--- src/rtl/if_stage_if.sv ---
// rtl/if_stage_if.sv - instruction memory req/gnt/rvalid interface
interface if_stage_if #(
  parameter int ADDR_WIDTH  = 32,
  parameter int INSTR_WIDTH = 32
);
  logic                   req;
  logic [ADDR_WIDTH-1:0]  addr;
  logic                   gnt;
  logic                   rvalid;
  logic [INSTR_WIDTH-1:0] rdata;

  // Fetch stage issues requests; the memory grants and responds.
  modport master (output req, addr, input gnt, rvalid, rdata);
  modport slave  (input req, addr, output gnt, rvalid, rdata);
endinterface

--- src/rtl/if_stage.sv ---
// rtl/if_stage.sv - RV32I instruction fetch stage with IF/ID register
module if_stage #(
  parameter int                    INSTR_WIDTH = 32,
  parameter int                    ADDR_WIDTH  = 32,
  parameter logic [ADDR_WIDTH-1:0] RESET_PC    = 32'h0000_0000,
  parameter logic [INSTR_WIDTH-1:0] NOP_INSTR  = 32'h0000_0013
) (
  input  logic                   i_clk,
  input  logic                   i_reset_n,
  input  logic                   i_stall,
  input  logic                   i_redirect,
  input  logic [ADDR_WIDTH-1:0]  i_redirect_pc,
  if_stage_if.master             imem,
  output logic [INSTR_WIDTH-1:0] o_IF_instruction,
  output logic [ADDR_WIDTH-1:0]  o_IF_pc,
  output logic                   o_IF_valid
);

  typedef enum logic [1:0] {
    S_REQ  = 2'd0,
    S_WAIT = 2'd1,
    S_HOLD = 2'd2
  } state_t;

  localparam logic [ADDR_WIDTH-1:0] PC_STEP = ADDR_WIDTH'(4);

  state_t                 state;
  logic [ADDR_WIDTH-1:0]  pc;
  logic                   squash;
  logic [INSTR_WIDTH-1:0] skid_instr;
  logic [ADDR_WIDTH-1:0]  skid_pc;

  logic [ADDR_WIDTH-1:0]  redirect_target;
  logic                   unused_redirect_lsbs;

  // Targets are word aligned; the low two bits of the redirect address carry no meaning.
  assign redirect_target      = {i_redirect_pc[ADDR_WIDTH-1:2], 2'b00};
  assign unused_redirect_lsbs = &{1'b0, i_redirect_pc[1:0]};

  // The request is suppressed while reset is asserted so nothing is issued during the reset cycle.
  assign imem.req  = (state == S_REQ) && i_reset_n;
  assign imem.addr = pc;

  // Fetch FSM, PC, squash flag, skid buffer and IF/ID register.
  always_ff @(posedge i_clk) begin
    if (!i_reset_n) begin
      state            <= S_REQ;
      pc               <= RESET_PC;
      squash           <= 1'b0;
      skid_instr       <= NOP_INSTR;
      skid_pc          <= RESET_PC;
      o_IF_valid       <= 1'b0;
      o_IF_instruction <= NOP_INSTR;
      o_IF_pc          <= RESET_PC;
    end else if (i_redirect) begin
      // Redirect wins over stall: flush IF/ID and the skid, restart at the target.
      pc               <= redirect_target;
      o_IF_valid       <= 1'b0;
      o_IF_instruction <= NOP_INSTR;
      case (state)
        S_REQ: begin
          // A grant in this cycle leaves a stale request in flight; its data must be dropped.
          if (imem.gnt) begin
            state  <= S_WAIT;
            squash <= 1'b1;
          end else begin
            state  <= S_REQ;
          end
        end
        S_WAIT: begin
          if (imem.rvalid) begin
            state  <= S_REQ;
            squash <= 1'b0;
          end else begin
            state  <= S_WAIT;
            squash <= 1'b1;
          end
        end
        default: state <= S_REQ;
      endcase
    end else begin
      // Decode consumed the IF/ID contents; bubble unless something new lands below.
      if (!i_stall) begin
        o_IF_valid       <= 1'b0;
        o_IF_instruction <= NOP_INSTR;
      end
      case (state)
        S_REQ: begin
          if (imem.gnt) state <= S_WAIT;
        end
        S_WAIT: begin
          if (imem.rvalid) begin
            if (squash) begin
              squash <= 1'b0;
              state  <= S_REQ;
            end else if (!i_stall) begin
              o_IF_valid       <= 1'b1;
              o_IF_instruction <= imem.rdata;
              o_IF_pc          <= pc;
              pc               <= pc + PC_STEP;
              state            <= S_REQ;
            end else begin
              skid_instr <= imem.rdata;
              skid_pc    <= pc;
              pc         <= pc + PC_STEP;
              state      <= S_HOLD;
            end
          end
        end
        S_HOLD: begin
          if (!i_stall) begin
            o_IF_valid       <= 1'b1;
            o_IF_instruction <= skid_instr;
            o_IF_pc          <= skid_pc;
            state            <= S_REQ;
          end
        end
        default: state <= S_REQ;
      endcase
    end
  end

endmodule

--- src/flat_wrapper.sv ---
// flat-port wrapper written by rule: the top's interface ports become plain ports
module if_stage_flat 
#(
  parameter int                    INSTR_WIDTH = 32,
  parameter int                    ADDR_WIDTH  = 32,
  parameter logic [ADDR_WIDTH-1:0] RESET_PC    = 32'h0000_0000,
  parameter logic [INSTR_WIDTH-1:0] NOP_INSTR  = 32'h0000_0013
)
  (i_clk, i_reset_n, i_stall, i_redirect, i_redirect_pc, o_IF_instruction, o_IF_pc, o_IF_valid, imem_req, imem_addr, imem_gnt, imem_rvalid, imem_rdata);
  if_stage_if #(.ADDR_WIDTH(ADDR_WIDTH), .INSTR_WIDTH(INSTR_WIDTH)) imem_i ();
  input  logic i_clk;
  input  logic i_reset_n;
  input  logic i_stall;
  input  logic i_redirect;
  input  logic [ADDR_WIDTH-1:0] i_redirect_pc;
  output logic [INSTR_WIDTH-1:0] o_IF_instruction;
  output logic [ADDR_WIDTH-1:0] o_IF_pc;
  output logic o_IF_valid;
  output wire logic [$bits(imem_i.req)-1:0] imem_req;
  output wire logic [$bits(imem_i.addr)-1:0] imem_addr;
  input wire logic [$bits(imem_i.gnt)-1:0] imem_gnt;
  input wire logic [$bits(imem_i.rvalid)-1:0] imem_rvalid;
  input wire logic [$bits(imem_i.rdata)-1:0] imem_rdata;
  assign imem_req = imem_i.req;
  assign imem_addr = imem_i.addr;
  assign imem_i.gnt = imem_gnt;
  assign imem_i.rvalid = imem_rvalid;
  assign imem_i.rdata = imem_rdata;
  if_stage #(.INSTR_WIDTH(INSTR_WIDTH), .ADDR_WIDTH(ADDR_WIDTH), .RESET_PC(RESET_PC), .NOP_INSTR(NOP_INSTR)) u_core (.i_clk(i_clk), .i_reset_n(i_reset_n), .i_stall(i_stall), .i_redirect(i_redirect), .i_redirect_pc(i_redirect_pc), .imem(imem_i), .o_IF_instruction(o_IF_instruction), .o_IF_pc(o_IF_pc), .o_IF_valid(o_IF_valid));
endmodule
--- config.mk ---
export PLATFORM = ihp-sg13g2
export DESIGN_NAME = if_stage_flat
export DESIGN_NICKNAME = d
export VERILOG_FILES = /design/src/rtl/if_stage_if.sv /design/src/rtl/if_stage.sv /design/src/flat_wrapper.sv
export SDC_FILE = /design/constraint.sdc
export NUM_CORES = 1
export LEC_CHECK = 0
export BUFFER_PORTS_ARGS = -buffer_cell sg13g2_buf_2
export CORE_ASPECT_RATIO = 1.25
export CORE_MARGIN = 22
export CORE_UTILIZATION = 42
export DETAILED_ROUTE_END_ITERATION = 6
export SYNTH_ARGS = -nofsm -noshare
export SYNTH_HDL_FRONTEND = slang
export SYNTH_SLANG_ARGS = --single-unit
--- constraint.sdc ---
create_clock -name i_clk -period 3.2 [get_ports i_clk]
set_input_delay 0.48 -clock i_clk [delete_from_list [all_inputs] [get_ports i_clk]]
set_output_delay 0.48 -clock i_clk [all_outputs]
set_load 0.05 [all_outputs]
Word level (Yosys, flattened, before mapping):

Index checks and enable logic that the tools add are counted.

* $add $sub $neg: 1
* equal/unequal tests: 11
* mux-type cells: 36
* bitwise logic cells: 3
* reduce and logical (&&, ||, !) cells: 13

Operator list (number)
* $mux W32: 13
* $pmux W32 S2: 2
* $add A32 B3 Y32 const B: 1
* $mux W2: 6
* $ne A3 B3 Y1 const B: 4
* $mux W1: 11
* $ne A2 B2 Y1 const B: 5
* $reduce_and A3 Y1: 3
* $reduce_bool A2 Y1: 4
* $pmux W2 S3: 1
* $reduce_and A6 Y1: 1
* $reduce_and A5 Y1: 1
* $pmux W1 S2: 2
* $pmux W2 S2: 1
* $reduce_and A4 Y1: 1
* $not A1 Y1: 3
* $eq A2 B1 Y1 const B: 1
* $eq A2 B2 Y1 const B: 1
* $logic_not A2 Y1: 1
* $reduce_or A2 Y1: 1
* $logic_and A1 B1 Y1: 1

* flip-flop bits (word level): 164
* bits of input ports: 70
* word-level logic and storage cells: 73

Longest topological paths before layout:

* word-level depth: 5
* gate-level depth with buffers: 9
* gate-level depth less buffers: 5

Least setup slack after synthesis:

Ideal clock, no wire load.

* path type: input to output
* start point: in i_reset_n
* end point: out imem_req
* arrival time: 1135 ps
* data required time: 2720 ps
* setup slack: 1585 ps
* stages: 4
* cell sequence: buf_1 -> buf_1 -> nand2b_1 -> nor2_1

* longest elaborated chain between the ends: 1

RTL lines
* start: declaration: RTL line flat_wrapper.sv:12 `input logic i_reset_n;`
* $logic_and A1 B1 Y1: RTL line if_stage.sv:41 `assign imem.req = (state == S_REQ) && i_reset_n;`
* end: declaration: RTL line flat_wrapper.sv:19 `output wire logic [$bits(imem_i.req)-1:0] imem_req;`

Every way passes these cells.

Final worst setup path:

* start point: reg u_core.state[0]
* end point: reg u_core.skid_pc[22]

* longest elaborated chain between the ends: 2

RTL lines
* start: declaration: RTL line if_stage.sv:27 `state_t state;`
* start signal: assignment: RTL line if_stage.sv:47 `state <= S_REQ;`
* start signal: assignment: RTL line if_stage.sv:64 `state <= S_WAIT;`
* start signal: assignment: RTL line if_stage.sv:67 `state <= S_REQ;`
* $eq A2 B1 Y1: RTL line if_stage.sv:87 `case (state)`
* $reduce_and A5 Y1 (no source line)
* end signal: assignment: RTL line if_stage.sv:104 `skid_pc <= pc;`
* end: declaration: RTL line if_stage.sv:31 `logic [ADDR_WIDTH-1:0] skid_pc;`

Every way passes these cells.
A chain may end at the register's enable or synchronous reset.

==> flow_metrics.env <==
export IMPL_status="complete, but fails checks"
export IMPL_violations="max-fanout violations"
export IMPL_syn_avg_cell_area_um2=17.0
export IMPL_finalWirelength_um=30800
export IMPL_r2r_start="u_core.state[0]"
export IMPL_synthSimpleGateAreaFrac_pct=25.7
export IMPL_clkPwrFrac_pct=41.3
export IMPL_grt_remaining_overflow=0
export IMPL_post_place_cells=1200
export IMPL_drive_above_1_share_pct=17.4
export IMPL_r2r_end="u_core.skid_pc[22]"
export IMPL_rsz0062_at_grt="false"
export IMPL_routabilityCongestion=0.551
export IMPL_drv_fanout=1
export IMPL_wl_metal2_um=16800
export IMPL_finalCriticalPeriod_ns=1.97
export IMPL_netlist_cell_type_count=32
export IMPL_hpwlAfterDp_um=24100
export IMPL_worst_pin_slew_ns=0.442
export IMPL_synth_ff_type="dfrbpq_1"
export IMPL_chipWidth_um=211
export IMPL_initial_core_util_pct=42.2
export IMPL_reg2reg_depth=8
export IMPL_cts_sinks=158
export IMPL_rrSetupSlack_ns=1.23
export IMPL_p_int_mw=4.30
export IMPL_drtAntennaViolNets=0
export IMPL_h_tree_depth=5
export IMPL_grt_max_degree=17
export IMPL_synthCells=863
export IMPL_worstSetupStartpoint="u_core.state[0]"
export IMPL_synth_xor_area_share_pct=1.58
export IMPL_syn_cell_area_um2=14700
export IMPL_taps=0
export IMPL_critPathRequiredTime_ns=3.45
export IMPL_grt_pass1_wl_um=47500
export IMPL_fin_cells=1251
export IMPL_routedWlPerCell_um=24.6
export IMPL_postCtsSetupBuffers=0
export IMPL_wl_metal4_um=575
export IMPL_seqPwrFrac_pct=53.2
export IMPL_setup_tns_ns=0
export IMPL_synth_seq_cells=158
export IMPL_drv_slew=0
export IMPL_cts_buffers=49
export IMPL_via_per_inst=5.43
export IMPL_pre_cts_ws_ns=0.877
export IMPL_clkLatencyLatePin_ns=0.38
export IMPL_grt_pass1_vias=7085
export IMPL_max_freq_mhz=508
export IMPL_track_usage_pct=7.68
export IMPL_comb_power_share_pct=5.6
export IMPL_slew_headroom_pct=82.4
export IMPL_postCtsHoldBufs=0
export IMPL_antenna_found_initial=0
export IMPL_criticalPathCategory="register to register"
export IMPL_p_leak_nw=1090
export IMPL_cp_end_kind="register"
export IMPL_fin_nets=1321
export IMPL_place_area_um2=17200
export IMPL_rows=55
export IMPL_dieHeight_um=253
export IMPL_worstPathArrival_ns=2.22
export IMPL_synth_seq_area_share_pct=52.8
export IMPL_cts_root_buf="buf_8"
export IMPL_crit_end="u_core.skid_pc[22]"
export IMPL_syn2layout_area_growth_pct=27.4
export IMPL_worstHoldPathType="input pin to register"
export IMPL_worst_slack_ns=1.23
export IMPL_io_pins=168
export IMPL_wl_metal3_um=13500
export IMPL_maxCapViolCount=0
export IMPL_fp_coreArea_um2=34700
export IMPL_vdd_drop_max_v=0.00577
export IMPL_switchingPower_uw=877
export IMPL_netSwitchingFraction_pct=16.9
export IMPL_powerDensity_nw_per_um2=277
export IMPL_drt_iter0_markers=313
export IMPL_synth_compound_area_share_pct=10.3
export IMPL_muxShareOfSynthArea_pct=3.34
export IMPL_first_pass_iters=4
export IMPL_port_buffers=161
export IMPL_synth_comb_area_leader="simple AND/OR/NAND/NOR gates"
export IMPL_final_area_um2=18700
export IMPL_cts_tree="built"
export IMPL_num_vias=6787
export IMPL_critical_path_peak_fanout=8
export IMPL_startpoint_type="register"
export IMPL_die_area_um2=53400
export IMPL_total_power_mw=5.18
export IMPL_antenna_cells=0
export IMPL_finalCritPeriodShare_pct=61.5
export IMPL_hold_viol_final=0
export IMPL_timing_clock_skew_ns=0.00949
export IMPL_path_clk_slew_ns=0.03
export IMPL_cts_repair_resized=0
export IMPL_clk_path_buf_depth=3
export IMPL_finalSetupViolations=0
export IMPL_synth_warnings=1
export IMPL_drcViolationCount=0
-- critical path, stage by stage (launching register included) --
cell	delay, ns
dfrbpq_1	0.22
nand3b_1	0.31
nand2b_1	0.26
nor3_2	0.28
buf_1	0.23
buf_1	0.19
buf_1	0.18
nand2b_1	0.11
a21oi_1	0.06
-- how the worst min path moves through the flow --
stage | start | to | slack (ns) | cells past startpoint
2_1_floorplan | u_core.skid_instr[25] | u_core.skid_instr[25] | 0.28 | 2
3_3_place_gp | u_core.skid_instr[17] | u_core.skid_instr[17] | 0.29 | 2
3_5_place_dp | u_core.skid_instr[17] | u_core.skid_instr[17] | 0.29 | 2
4_1_cts | i_redirect_pc[6] | u_core.imem.addr[6] | 0.26 | 3
5_1_grt | i_redirect_pc[6] | u_core.imem.addr[6] | 0.25 | 3
6_report | i_redirect_pc[6] | u_core.imem.addr[6] | 0.29 | 3
-- placed cells by master, fill, tap and decap left out, types with 16 or more instances in the layout --
cell type,count
a221oi_1,29
dfrbpq_1,158
buf_8,33
nor2_1,77
buf_16,16
nor2b_1,36
o21ai_1,37
tiehi,158
a21oi_1,81
nand2_1,94
nand2b_1,73
buf_1,99
and3_1,36
mux2_1,27
buf_2,162
nor3_1,42
-- registers in the layout, summed over array words and instances (netlist names) --
| name | count |
|---|---|
| u_core.o_IF_pc | 30 |
| u_core.imem.addr | 30 |
| u_core.squash | 1 |
| u_core.o_IF_instruction | 32 |
| u_core.skid_pc | 30 |
| u_core.state | 2 |
| u_core.skid_instr | 32 |
| u_core.o_IF_valid | 1 |
-- synthesized netlist by cell type, types with 2 or more instances --
cell type | count | area share, %
xnor2_1 | 9 | 0.89
nand2_1 | 94 | 4.7
a21oi_1 | 81 | 5.0
nand2b_1 | 73 | 4.5
nand4_1 | 6 | 0.45
nand3_1 | 15 | 0.93
dfrbpq_1 | 158 | 53
buf_1 | 51 | 2.5
buf_8 | 11 | 1.8
buf_4 | 3 | 0.30
nor4_2 | 6 | 0.89
or2_1 | 3 | 0.19
nor4_1 | 8 | 0.59
a221oi_1 | 29 | 2.9
or4_1 | 2 | 0.20
xor2_1 | 7 | 0.69
o21ai_1 | 37 | 2.3
and3_1 | 36 | 3.1
and2_1 | 2 | 0.12
and4_1 | 7 | 0.69
or3_1 | 5 | 0.43
nor2_1 | 77 | 3.8
buf_2 | 19 | 1.2
nor3_1 | 42 | 2.6
mux2_1 | 27 | 3.3
nand3b_1 | 2 | 0.17
nor2b_1 | 36 | 2.2
inv_1 | 13 | 0.48
-- kinds of logic (layout without fill, tap and decap cells) --
family,after synthesis,in the layout
flip-flops,158,158
AO/OA/AOI/OAI,148,148
XOR/XNOR,16,16
buffers and inverters,97,325
AND/OR/NAND/NOR,415,415
multiplexers,27,27
other,2,162
-- metal layers --
metal / vias to the layer above / part of all wire [%] / track usage (%)
Metal1: 3696 / - / -
Metal2: 3033 / 54 / 19.5
Metal3: 58 / 44 / 11.9
Metal4: 0 / 1.9 / 0.206
Metal5: - / 0 / 0
-- cell type report --
cell class	count	area (µm²)
Timing Repair Buffer	261	2190
Multi-Input combinational cell	606	5990
Inverter	13	70.8
Sequential cell	158	7740
Tie cell	162	1180
Clock inverter	2	10.9
Clock buffer	49	1500
Fill cell	1995	16000
-- metrics by stage --
step                      hold WS (ns)  util [%]
after floorplan                  0.281         -
after global placement           0.291      49.4
after detailed placement         0.294      49.4
after CTS                        0.261      53.8
after global routing             0.254      53.8
final                            0.289      53.8
-- power groups by stage --
| stage | Combinational, mW | Clock, mW | Sequential (mW) |
|---|---|---|---|
| floorplan | 0.146 | 0 | 2.82 |
| global placement | 0.286 | 0 | 2.77 |
| detailed placement | 0.287 | 0 | 2.78 |
| CTS | 0.289 | 2.17 | 2.75 |
| global route | 0.316 | 2.26 | 2.76 |
| finish | 0.288 | 2.14 | 2.75 |
Note: power is estimated with default switching activity, not from simulation.
